==> src/rtl/a7link_pkg.sv <==
// rtl/a7link_pkg.sv - shared constants, state type and frame builder for the a7link sequencer
package a7link_pkg;

    localparam logic [7:0] OP_RD          = 8'h01;
    localparam logic [7:0] OP_WR          = 8'h02;
    localparam int         FRAME_BITS     = 12;
    localparam int         FRAMES_PER_REQ = 5;
    localparam int         STREAM_BITS    = FRAME_BITS * FRAMES_PER_REQ;
    localparam logic [7:0] TIMEOUT_STATUS = 8'hFF;

    typedef enum logic [1:0] {
        ST_IDLE,
        ST_SEND,
        ST_WAIT,
        ST_DONE
    } state_t;

    // Frame layout, MSB first on the wire: start(1), flag, data[7:0], 0, 0
    function automatic logic [FRAME_BITS-1:0] make_frame(input logic flag, input logic [7:0] data);
        return {1'b1, flag, data, 2'b00};
    endfunction

endpackage

==> src/rtl/a7link_deframer.sv <==
// rtl/a7link_deframer.sv - serial receive deframer for the a7link far-end line
//
// Ports:
//   clk_i      clock, rising edge
//   rst_i      synchronous active-high reset
//   serial_i   raw serial line from the far end
//   stb_o      one-cycle pulse: a frame was detected
//   data_o     data byte of the detected frame (valid with stb_o, held after)
//   flag_o     flag bit of the detected frame (valid with stb_o, held after)
module a7link_deframer
    import a7link_pkg::*;
(
    input  logic       clk_i,
    input  logic       rst_i,
    input  logic       serial_i,
    output logic       stb_o,
    output logic [7:0] data_o,
    output logic       flag_o
);

    logic                  sin_q;
    logic [FRAME_BITS-1:0] shreg_q;
    logic [FRAME_BITS-1:0] shreg_d;
    logic                  hit;
    logic                  stb_q;
    logic [7:0]            data_q;
    logic                  flag_q;

    // Detection looks at the value about to be shifted in, so the clear
    // happens on the same edge and the next frame's start bit (arriving on
    // the following edge) lands in a clean register.
    always_comb begin
        shreg_d = {shreg_q[FRAME_BITS-2:0], sin_q};
        hit     = shreg_d[FRAME_BITS-1] && (shreg_d[1:0] == 2'b00);
    end

    always_ff @(posedge clk_i) begin
        if (rst_i) begin
            sin_q   <= 1'b0;
            shreg_q <= '0;
            stb_q   <= 1'b0;
            data_q  <= 8'h00;
            flag_q  <= 1'b0;
        end else begin
            sin_q <= serial_i;
            stb_q <= hit;
            if (hit) begin
                data_q  <= shreg_d[9:2];
                flag_q  <= shreg_d[10];
                shreg_q <= '0;
            end else begin
                shreg_q <= shreg_d;
            end
        end
    end

    assign stb_o  = stb_q;
    assign data_o = data_q;
    assign flag_o = flag_q;

endmodule

==> src/rtl/a7link_seq.sv <==
// rtl/a7link_seq.sv - register-access sequencer: frames a request, awaits the reply, reports completion
//
// Ports:
//   clk, rst                      clock and synchronous active-high reset
//   req_valid/req_ready           request handshake (ready only in IDLE)
//   req_wr, req_addr, req_wrdata  request contents, captured on acceptance
//   rsp_valid                     one-cycle completion pulse
//   rsp_timeout/status/rddata     completion result, held until the next completion
//   serial_out, serial_in         serial lines to / from the far end
//   busy                          state is not IDLE
//   cnt_sent/rcvd/timeout         wrapping frame and timeout counters
module a7link_seq
    import a7link_pkg::*;
#(
    parameter int unsigned TIMEOUT_CYCLES = 4096,
    parameter int unsigned CNT_W          = 16
) (
    input  logic             clk,
    input  logic             rst,
    input  logic             req_valid,
    output logic             req_ready,
    input  logic             req_wr,
    input  logic [15:0]      req_addr,
    input  logic [15:0]      req_wrdata,
    output logic             rsp_valid,
    output logic             rsp_timeout,
    output logic [7:0]       rsp_status,
    output logic [15:0]      rsp_rddata,
    output logic             serial_out,
    input  logic             serial_in,
    output logic             busy,
    output logic [CNT_W-1:0] cnt_sent,
    output logic [CNT_W-1:0] cnt_rcvd,
    output logic [CNT_W-1:0] cnt_timeout
);

    localparam int TMO_W = (TIMEOUT_CYCLES > 1) ? $clog2(TIMEOUT_CYCLES) : 1;
    localparam logic [TMO_W-1:0] TMO_LAST = TMO_W'(TIMEOUT_CYCLES - 1);

    state_t                 state_q;
    logic [STREAM_BITS-1:0] tx_shift_q;
    logic [STREAM_BITS-1:0] stream_d;
    logic [3:0]             frame_bit_q;
    logic [2:0]             frame_idx_q;
    logic                   serial_out_q;
    logic [TMO_W-1:0]       tmo_cnt_q;
    logic [15:0]            resp_q;
    logic                   rsp_valid_q;
    logic                   rsp_timeout_q;
    logic [7:0]             rsp_status_q;
    logic [15:0]            rsp_rddata_q;
    logic [CNT_W-1:0]       cnt_sent_q;
    logic [CNT_W-1:0]       cnt_rcvd_q;
    logic [CNT_W-1:0]       cnt_timeout_q;
    logic [15:0]            wd;
    logic [7:0]             op;
    logic                   rx_stb;
    logic [7:0]             rx_data;
    logic                   rx_flag;

    a7link_deframer u_deframer (
        .clk_i    (clk),
        .rst_i    (rst),
        .serial_i (serial_in),
        .stb_o    (rx_stb),
        .data_o   (rx_data),
        .flag_o   (rx_flag)
    );

    // Whole 60-bit request stream, built from the live request inputs and
    // loaded into the transmit shifter on the acceptance edge.
    always_comb begin
        wd       = req_wr ? req_wrdata : 16'h0000;
        op       = req_wr ? OP_WR : OP_RD;
        stream_d = {make_frame(1'b0, op),
                    make_frame(1'b0, req_addr[15:8]),
                    make_frame(1'b0, req_addr[7:0]),
                    make_frame(1'b0, wd[15:8]),
                    make_frame(1'b1, wd[7:0])};
    end

    // resp_q holds the two most recent reply bytes; together with the byte
    // arriving in the flagged frame it forms the 24-bit response window.
    always_ff @(posedge clk) begin
        if (rst) begin
            state_q       <= ST_IDLE;
            tx_shift_q    <= '0;
            frame_bit_q   <= 4'd0;
            frame_idx_q   <= 3'd0;
            serial_out_q  <= 1'b0;
            tmo_cnt_q     <= '0;
            resp_q        <= 16'h0000;
            rsp_valid_q   <= 1'b0;
            rsp_timeout_q <= 1'b0;
            rsp_status_q  <= 8'h00;
            rsp_rddata_q  <= 16'h0000;
            cnt_sent_q    <= '0;
            cnt_rcvd_q    <= '0;
            cnt_timeout_q <= '0;
        end else begin
            rsp_valid_q <= 1'b0;
            if (rx_stb) begin
                cnt_rcvd_q <= cnt_rcvd_q + CNT_W'(1);
            end
            case (state_q)
                ST_IDLE: begin
                    if (req_valid) begin
                        state_q      <= ST_SEND;
                        serial_out_q <= stream_d[STREAM_BITS-1];
                        tx_shift_q   <= {stream_d[STREAM_BITS-2:0], 1'b0};
                        frame_bit_q  <= 4'd1;
                        frame_idx_q  <= 3'd0;
                        cnt_sent_q   <= cnt_sent_q + CNT_W'(1);
                    end
                end
                ST_SEND: begin
                    if (frame_bit_q == 4'(FRAME_BITS)) begin
                        if (frame_idx_q == 3'(FRAMES_PER_REQ - 1)) begin
                            state_q      <= ST_WAIT;
                            serial_out_q <= 1'b0;
                            resp_q       <= 16'h0000;
                            tmo_cnt_q    <= '0;
                        end else begin
                            frame_idx_q  <= frame_idx_q + 3'd1;
                            frame_bit_q  <= 4'd1;
                            cnt_sent_q   <= cnt_sent_q + CNT_W'(1);
                            serial_out_q <= tx_shift_q[STREAM_BITS-1];
                            tx_shift_q   <= {tx_shift_q[STREAM_BITS-2:0], 1'b0};
                        end
                    end else begin
                        frame_bit_q  <= frame_bit_q + 4'd1;
                        serial_out_q <= tx_shift_q[STREAM_BITS-1];
                        tx_shift_q   <= {tx_shift_q[STREAM_BITS-2:0], 1'b0};
                    end
                end
                ST_WAIT: begin
                    // A flagged frame wins over a timeout landing on the same cycle.
                    if (rx_stb && rx_flag) begin
                        state_q       <= ST_DONE;
                        rsp_valid_q   <= 1'b1;
                        rsp_timeout_q <= 1'b0;
                        rsp_status_q  <= rx_data;
                        rsp_rddata_q  <= resp_q;
                    end else begin
                        if (rx_stb) begin
                            resp_q <= {resp_q[7:0], rx_data};
                        end
                        if (tmo_cnt_q == TMO_LAST) begin
                            state_q       <= ST_DONE;
                            rsp_valid_q   <= 1'b1;
                            rsp_timeout_q <= 1'b1;
                            rsp_status_q  <= TIMEOUT_STATUS;
                            rsp_rddata_q  <= 16'h0000;
                            cnt_timeout_q <= cnt_timeout_q + CNT_W'(1);
                        end else begin
                            tmo_cnt_q <= tmo_cnt_q + TMO_W'(1);
                        end
                    end
                end
                ST_DONE: begin
                    state_q <= ST_IDLE;
                end
                default: begin
                    state_q <= ST_IDLE;
                end
            endcase
        end
    end

    assign req_ready   = (state_q == ST_IDLE);
    assign busy        = (state_q != ST_IDLE);
    assign serial_out  = serial_out_q;
    assign rsp_valid   = rsp_valid_q;
    assign rsp_timeout = rsp_timeout_q;
    assign rsp_status  = rsp_status_q;
    assign rsp_rddata  = rsp_rddata_q;
    assign cnt_sent    = cnt_sent_q;
    assign cnt_rcvd    = cnt_rcvd_q;
    assign cnt_timeout = cnt_timeout_q;

endmodule
==> config.mk <==
export PLATFORM = ihp-sg13g2
export DESIGN_NAME = a7link_seq
export DESIGN_NICKNAME = d
export VERILOG_FILES = /design/src/rtl/a7link_pkg.sv /design/src/rtl/a7link_deframer.sv /design/src/rtl/a7link_seq.sv
export SDC_FILE = /design/constraint.sdc
export NUM_CORES = 1
export LEC_CHECK = 0
export BUFFER_PORTS_ARGS = -buffer_cell sg13g2_buf_2
export CORE_UTILIZATION = 62
export CTS_CLUSTER_DIAMETER = 40
export CTS_CLUSTER_SIZE = 7
export DETAILED_ROUTE_END_ITERATION = 16
export HOLD_SLACK_MARGIN = 0.08
export PLACE_DENSITY = 0.95
export SKIP_CTS_REPAIR_TIMING = 1
export SYNTH_ARGS = -nofsm -noshare
export SYNTH_HDL_FRONTEND = slang
export SYNTH_HIERARCHICAL = 1
export SYNTH_SLANG_ARGS = --single-unit
==> constraint.sdc <==
create_clock -name clk -period 2.9 [get_ports clk]
set_input_delay 0.145 -clock clk [delete_from_list [all_inputs] [get_ports clk]]
set_output_delay 0.145 -clock clk [all_outputs]
set_load 0.1 [all_outputs]
### Yosys cells after proc, flatten, opt, wreduce, memory -nomap -nowiden

Index checks and enable logic that the tools add are counted.

* input bits: 37
* register bits: 194
* output and inout port bits: 77
* word-level logic and storage cells: 106

* add/sub/neg operators: 6
* multiplexer cells: 46
* reduce and logical (&&, ||, !) cells: 18
* bitwise operators: 2
* equality and inequality tests: 15

Operators by type and width (count)
* $mux W60: 3
* $mux W16: 10
* $pmux W60 S2: 1
* $pmux W16 S2: 2
* $add A16 B1 Y16 const B: 3
* $mux W12: 4
* $pmux W12 S2: 1
* $mux W8: 2
* $add A12 B1 Y12 const B: 1
* $eq A12 B12 Y1 const B: 1
* $mux W2: 6
* $mux W4: 3
* $ne A2 B2 Y1 const B: 6
* $reduce_and A5 Y1: 2
* $mux W3: 3
* $pmux W2 S4: 1
* $pmux W4 S2: 1
* $reduce_and A4 Y1: 2
* $reduce_bool A2 Y1: 4
* $mux W1: 7
* $ne A3 B3 Y1 const B: 2
* $pmux W3 S2: 1
* $reduce_and A3 Y1: 2
* $add A4 B1 Y4 const B: 1
* 12 further kinds: 18

### Longest topological paths before layout

* word-level depth: 4
* gate-level depth with buffers: 9
* mapped depth without buffers: 5

### Cells and area by module

Netlist, hierarchy kept.

By module, submodules not included
* a7link_seq: area an instance 15201.0 µm², instances 1, cells an instance 896, sequential area each 8279.1 µm²
* a7link_deframer: area an instance 1603.9 µm², instances 1, cells an instance 69, sequential area each 1077.8 µm²

### Worst setup path after synthesis

OpenSTA, ideal clock, no wires.

* path kind: reg-to-reg
* start point: register cnt_sent_q[0], in the netlist cnt_sent[0]
* end point: register cnt_sent_q[15], in the netlist cnt_sent[15]
* required time: 2.778 ns
* slack: 1.312 ns
* stages on the path, launching flop included: 7
* buffers on the path: 1
* arrival time: 1.466 ns
* path through: dfrbpq_1 nand3_1 nor4_1 nand4_1 buf_1 nor3_1 mux2_1

* cells in the longest elaborated chain, start to end: 4
* elaborated cells on any way between the ends: 5

Ends and longest elaborated chain
* from (decl): RTL line a7link_seq.sv:52 `logic [CNT_W-1:0] cnt_sent_q;`
* from (signal assigned): RTL line a7link_seq.sv:113 `cnt_sent_q <= cnt_sent_q + CNT_W'(1);`
* from (signal assigned): RTL line a7link_seq.sv:126 `cnt_sent_q <= cnt_sent_q + CNT_W'(1);`
* $add A16 B1 Y16 (*): RTL line a7link_seq.sv:113, a7link_seq.sv:126
* $mux W16: RTL line a7link_seq.sv:118 `if (frame_idx_q == 3'(FRAMES_PER_REQ - 1)) begin`
* $mux W16: RTL line a7link_seq.sv:117 `if (frame_bit_q == 4'(FRAME_BITS)) begin`
* $pmux W16 S2 (*): RTL line a7link_seq.sv:105 `case (state_q)`

Mark *: on every way between the ends. The rest lies on a longest branch, timed or not. The select of a mux whose other input is x is not followed.
A chain may end at the register's enable or synchronous reset.

### Worst setup path in the final report

* start point: register state_q[0]
* end point: register tx_shift_q[7]

* cells in the longest elaborated chain, start to end: 3
* elaborated cells on any way between the ends: 7

Ends and longest elaborated chain
* from (decl): RTL line a7link_seq.sv:40 `state_t state_q;`
* from (signal assigned): RTL line a7link_seq.sv:86 `state_q <= ST_IDLE;`
* from (signal assigned): RTL line a7link_seq.sv:108 `state_q <= ST_SEND;`
* from (signal assigned): RTL line a7link_seq.sv:119 `state_q <= ST_WAIT;`
* $eq A2 B1 Y1 / $logic_not A2 Y1 (equally long branches): RTL line a7link_seq.sv:105
* $ne A3 B3 Y1 (no line), or another cell as far along
* $reduce_and A3 Y1 (no line)
* to (signal assigned): RTL line a7link_seq.sv:110 `tx_shift_q <= {stream_d[STREAM_BITS-2:0], 1'b0};`
* to (signal assigned): RTL line a7link_seq.sv:128 `tx_shift_q <= {tx_shift_q[STREAM_BITS-2:0], 1'b0};`
* to (signal assigned): RTL line a7link_seq.sv:133 `tx_shift_q <= {tx_shift_q[STREAM_BITS-2:0], 1'b0};`
* to (decl): RTL line a7link_seq.sv:41 `logic [STREAM_BITS-1:0] tx_shift_q;`

Several ways; a longest one is shown, not always the timed one.

==> results.sh <==
export IMPL_place_gp_congestion=0.513
export IMPL_drv_fanout=1
export IMPL_path_class="register to register"
export IMPL_worst_slew_pin_slew_ps=455
export IMPL_yosysMostFrequentCell="dfrbpq_1"
export IMPL_synth_top_area_share_pct=55.7
export IMPL_gr_usage_all_layers_pct=10.3
export IMPL_worst_ep_required_time_ps=3130
export IMPL_synthCells=965
export IMPL_final_setup_skew_ps=9.36
export IMPL_peakVddDrop_uv=5410
export IMPL_setup_viol=0
export IMPL_fmax_mhz=554
export IMPL_crit_chain="buf_1 > nand2b_1 > buf_1 > buf_1 > buf_1 > nand3_1 > dlygate4sd3_1 > and3_1 > nor3_1"
export IMPL_worst_path_buf_inv=5
export IMPL_synth_warnings=4
export IMPL_antenna_cells=0
export IMPL_numPortBuffers=113
export IMPL_cts_tree="built"
export IMPL_rsz0062_at_grt="false"
export IMPL_multi_input_area_um2=6580
export IMPL_numCtsBuffers=49
export IMPL_row_count=43
export IMPL_tap_cell_count=0
export IMPL_start_util_pct=63.0
export IMPL_io_pins=114
export IMPL_design_area_um2=21100
export IMPL_htree_levels=5
export IMPL_outcome="finished with violations"
export IMPL_clkLatencyLatePin_ps=370
export IMPL_nFillCells=956
export IMPL_synth_largest_area_cell="dfrbpq_1"
export IMPL_drt_initial_drc_count=600
export IMPL_wl_metal4_um=1500
export IMPL_min_period_ps=1810
export IMPL_clock_sinks=191
export IMPL_area_growth_pct=25.8
export IMPL_grt_max_degree=17
export IMPL_fin_nets=1394
export IMPL_die_x_um=200
export IMPL_final_hold_viol_count=0
export IMPL_powerDensity_nw_per_um2=304
export IMPL_violations="max-fanout violations"
export IMPL_drtAntennaViolNets=0
export IMPL_worstRegToRegCells=9
export IMPL_grt_overflow=0
export IMPL_synth_main_ff_cell="dfrbpq_1"
export IMPL_clk_pin_slew_ps=30
export IMPL_dieArea_um2=39900
export IMPL_die_y_um=200
export IMPL_slew_headroom_pct=81.9
export IMPL_cp_endpoint="tx_shift_q[7]$_SDFFE_PP0P_"
export IMPL_drive_above_1_share_pct=12.8
export IMPL_endpoint_kind="register"
export IMPL_core_area_um2=26700
export IMPL_cts_root_buf="buf_8"
export IMPL_critical_path_top_delay_family="buffers and inverters"
export IMPL_slew_violations=0
export IMPL_first_global_vias=7740
export IMPL_wl_metal2_um=18000
export IMPL_vias_per_cell=5.83
export IMPL_cp_start_kind="register"
export IMPL_netlist_cell_type_count=35
export IMPL_synth_area_leaders="dfrbpq_1 56%, nor2_1 5.3%, mux2_1 3.9%"
export IMPL_crit_arrival_ps=2040
export IMPL_cp_depth=9
export IMPL_crit_top_cell="buf_1"
export IMPL_period_share_pct=62.2
export IMPL_slowest_delay_ps=410
export IMPL_ys_ff_latch=191
export IMPL_synthTopCellsByCount="191 x dfrbpq_1, 122 x nor2_1, 82 x nand2_1, 63 x nor3_1, 60 x nand3_1"
export IMPL_syn_area_per_cell_um2=17.4
export IMPL_synth_area_um2=16800
export IMPL_avgRoutedWirePerCell_um=23.6
export IMPL_dr_pass1_iters=5
export IMPL_drv_cap=0
export IMPL_dpl_cell_area_um2=19100
export IMPL_hold_path_class="primary input to register"
export IMPL_crit_slowest_cell="dlygate4sd3_1"
export IMPL_vias=7903
export IMPL_r2r_start="state_q[0]$_SDFFE_PP0P_"
export IMPL_wl_um=32100
export IMPL_synth_seq_area_share_pct=55.7
export IMPL_drc_errors=0
export IMPL_grt_pass1_wl_um=49100
export IMPL_startpoint="state_q[0]$_SDFFE_PP0P_"
export IMPL_clockBufferDepth=3
export IMPL_p_leak_nw=507
export IMPL_ff2ff_setup_slack_ps=1090
export IMPL_wl_metal3_um=12500
export IMPL_seq_area_um2=9360
export IMPL_antenna_found_initial=0
export IMPL_setup_tns_ps=0
export IMPL_r2r_end="tx_shift_q[7]$_SDFFE_PP0P_"
export IMPL_hpwl_um=21900
export IMPL_crit_fanout=8
-- cells by family after synthesis --
kind of cell / Yosys count / share of synthesized area [%]
DFF: 191 / 55.7
buffers and inverters: 109 / 5.06
and+or+nand+nor: 476 / 25.1
muxes: 36 / 3.89
xor gates and xnor gates: 36 / 3.11
other: 2 / 0.0864
AOI/OAI and AO/OA: 115 / 7.11
-- power breakdown --
group,total [mW],internal (mW),switching (mW)
sequential,3.67,3.64,0.0253
clock,2.44,1.64,0.802
combinational,0.313,0.117,0.196
-- worst min path at each step --
stage                                startpoint  depth (start not counted)                                to
2_1_floorplan                         serial_in                          1       u_deframer/sin_q$_SDFF_PP0_
3_3_place_gp   u_deframer/shreg_q[6]$_SDFF_PP0_                          1  u_deframer/shreg_q[7]$_SDFF_PP0_
3_5_place_dp   u_deframer/shreg_q[3]$_SDFF_PP0_                          1  u_deframer/shreg_q[4]$_SDFF_PP0_
4_1_cts                               serial_in                          2       u_deframer/sin_q$_SDFF_PP0_
5_1_grt                            req_addr[13]                          4       tx_shift_q[44]$_SDFFE_PP0P_
6_report                            req_addr[9]                          4       tx_shift_q[40]$_SDFFE_PP0P_
-- flip-flops by register name (all words and copies together), names as in the netlist, 2 cells and up --
signal and count:
rsp_status 8, frame_idx_q 3, cnt_sent 16, u_deframer/data_o 8
tmo_cnt_q 12, resp_q 16, cnt_rcvd 16, state_q 2
cnt_timeout 16, rsp_rddata 16, frame_bit_q 4, tx_shift_q 57
u_deframer/shreg_q 11
-- worst min-delay path, delay by kind of cell --
family / cells / cell delay (ps)
buffers and inverters: 1 / 60
muxes: 1 / 110
and+or+nand+nor: 2 / 90
-- placed cells by master (no fill, tap or decap), drive strengths merged, types with 4 or more instances in the layout --
master       instances
buf                245
dfrbpq             191
tiehi              191
nor2               123
nand2               82
nor3                65
a21oi               61
nand3               60
and2                37
inv                 36
nor2b               36
mux2                36
dlygate4sd3         30
nand4               22
o21ai               21
xnor2               21
a21o                20
and3                19
xor2                15
a221oi              11
nor4                 9
or3                  7
or4                  6
and4                 4
-- layer usage --
layer	track usage [%]	up-vias	share of wire, %
Metal1	-	4014	-
Metal2	27.8	3626	56
Metal3	14.8	258	39
Metal4	0.223	5	4.7
Metal5	0	-	0.11
-- final cells by class --
class	instances	area share [%]
clock inverters	1	0.0257
repair buffers	226	10.0
multi-input cells	663	31.1
flip-flops and latches	191	44.3
tie cells	191	6.56
inverters	35	0.901
clock buffers	49	7.11
-- stage by stage --
step           hold WS (ps)  instances  power (mW)  utilization [%]  worst slack, ps
2_1_floorplan           235       1154        3.90                -             1310
4_1_cts               -93.7       1326        6.40             77.4             1200
3_5_place_dp            264       1276        3.97             71.8             1210
5_1_grt                77.5       1356        6.58             79.2              960
6_report               77.6       1356        6.42             79.2             1090
3_3_place_gp            256       1276        3.95             71.8             1280
Note: power is estimated with default switching activity, not from simulation.
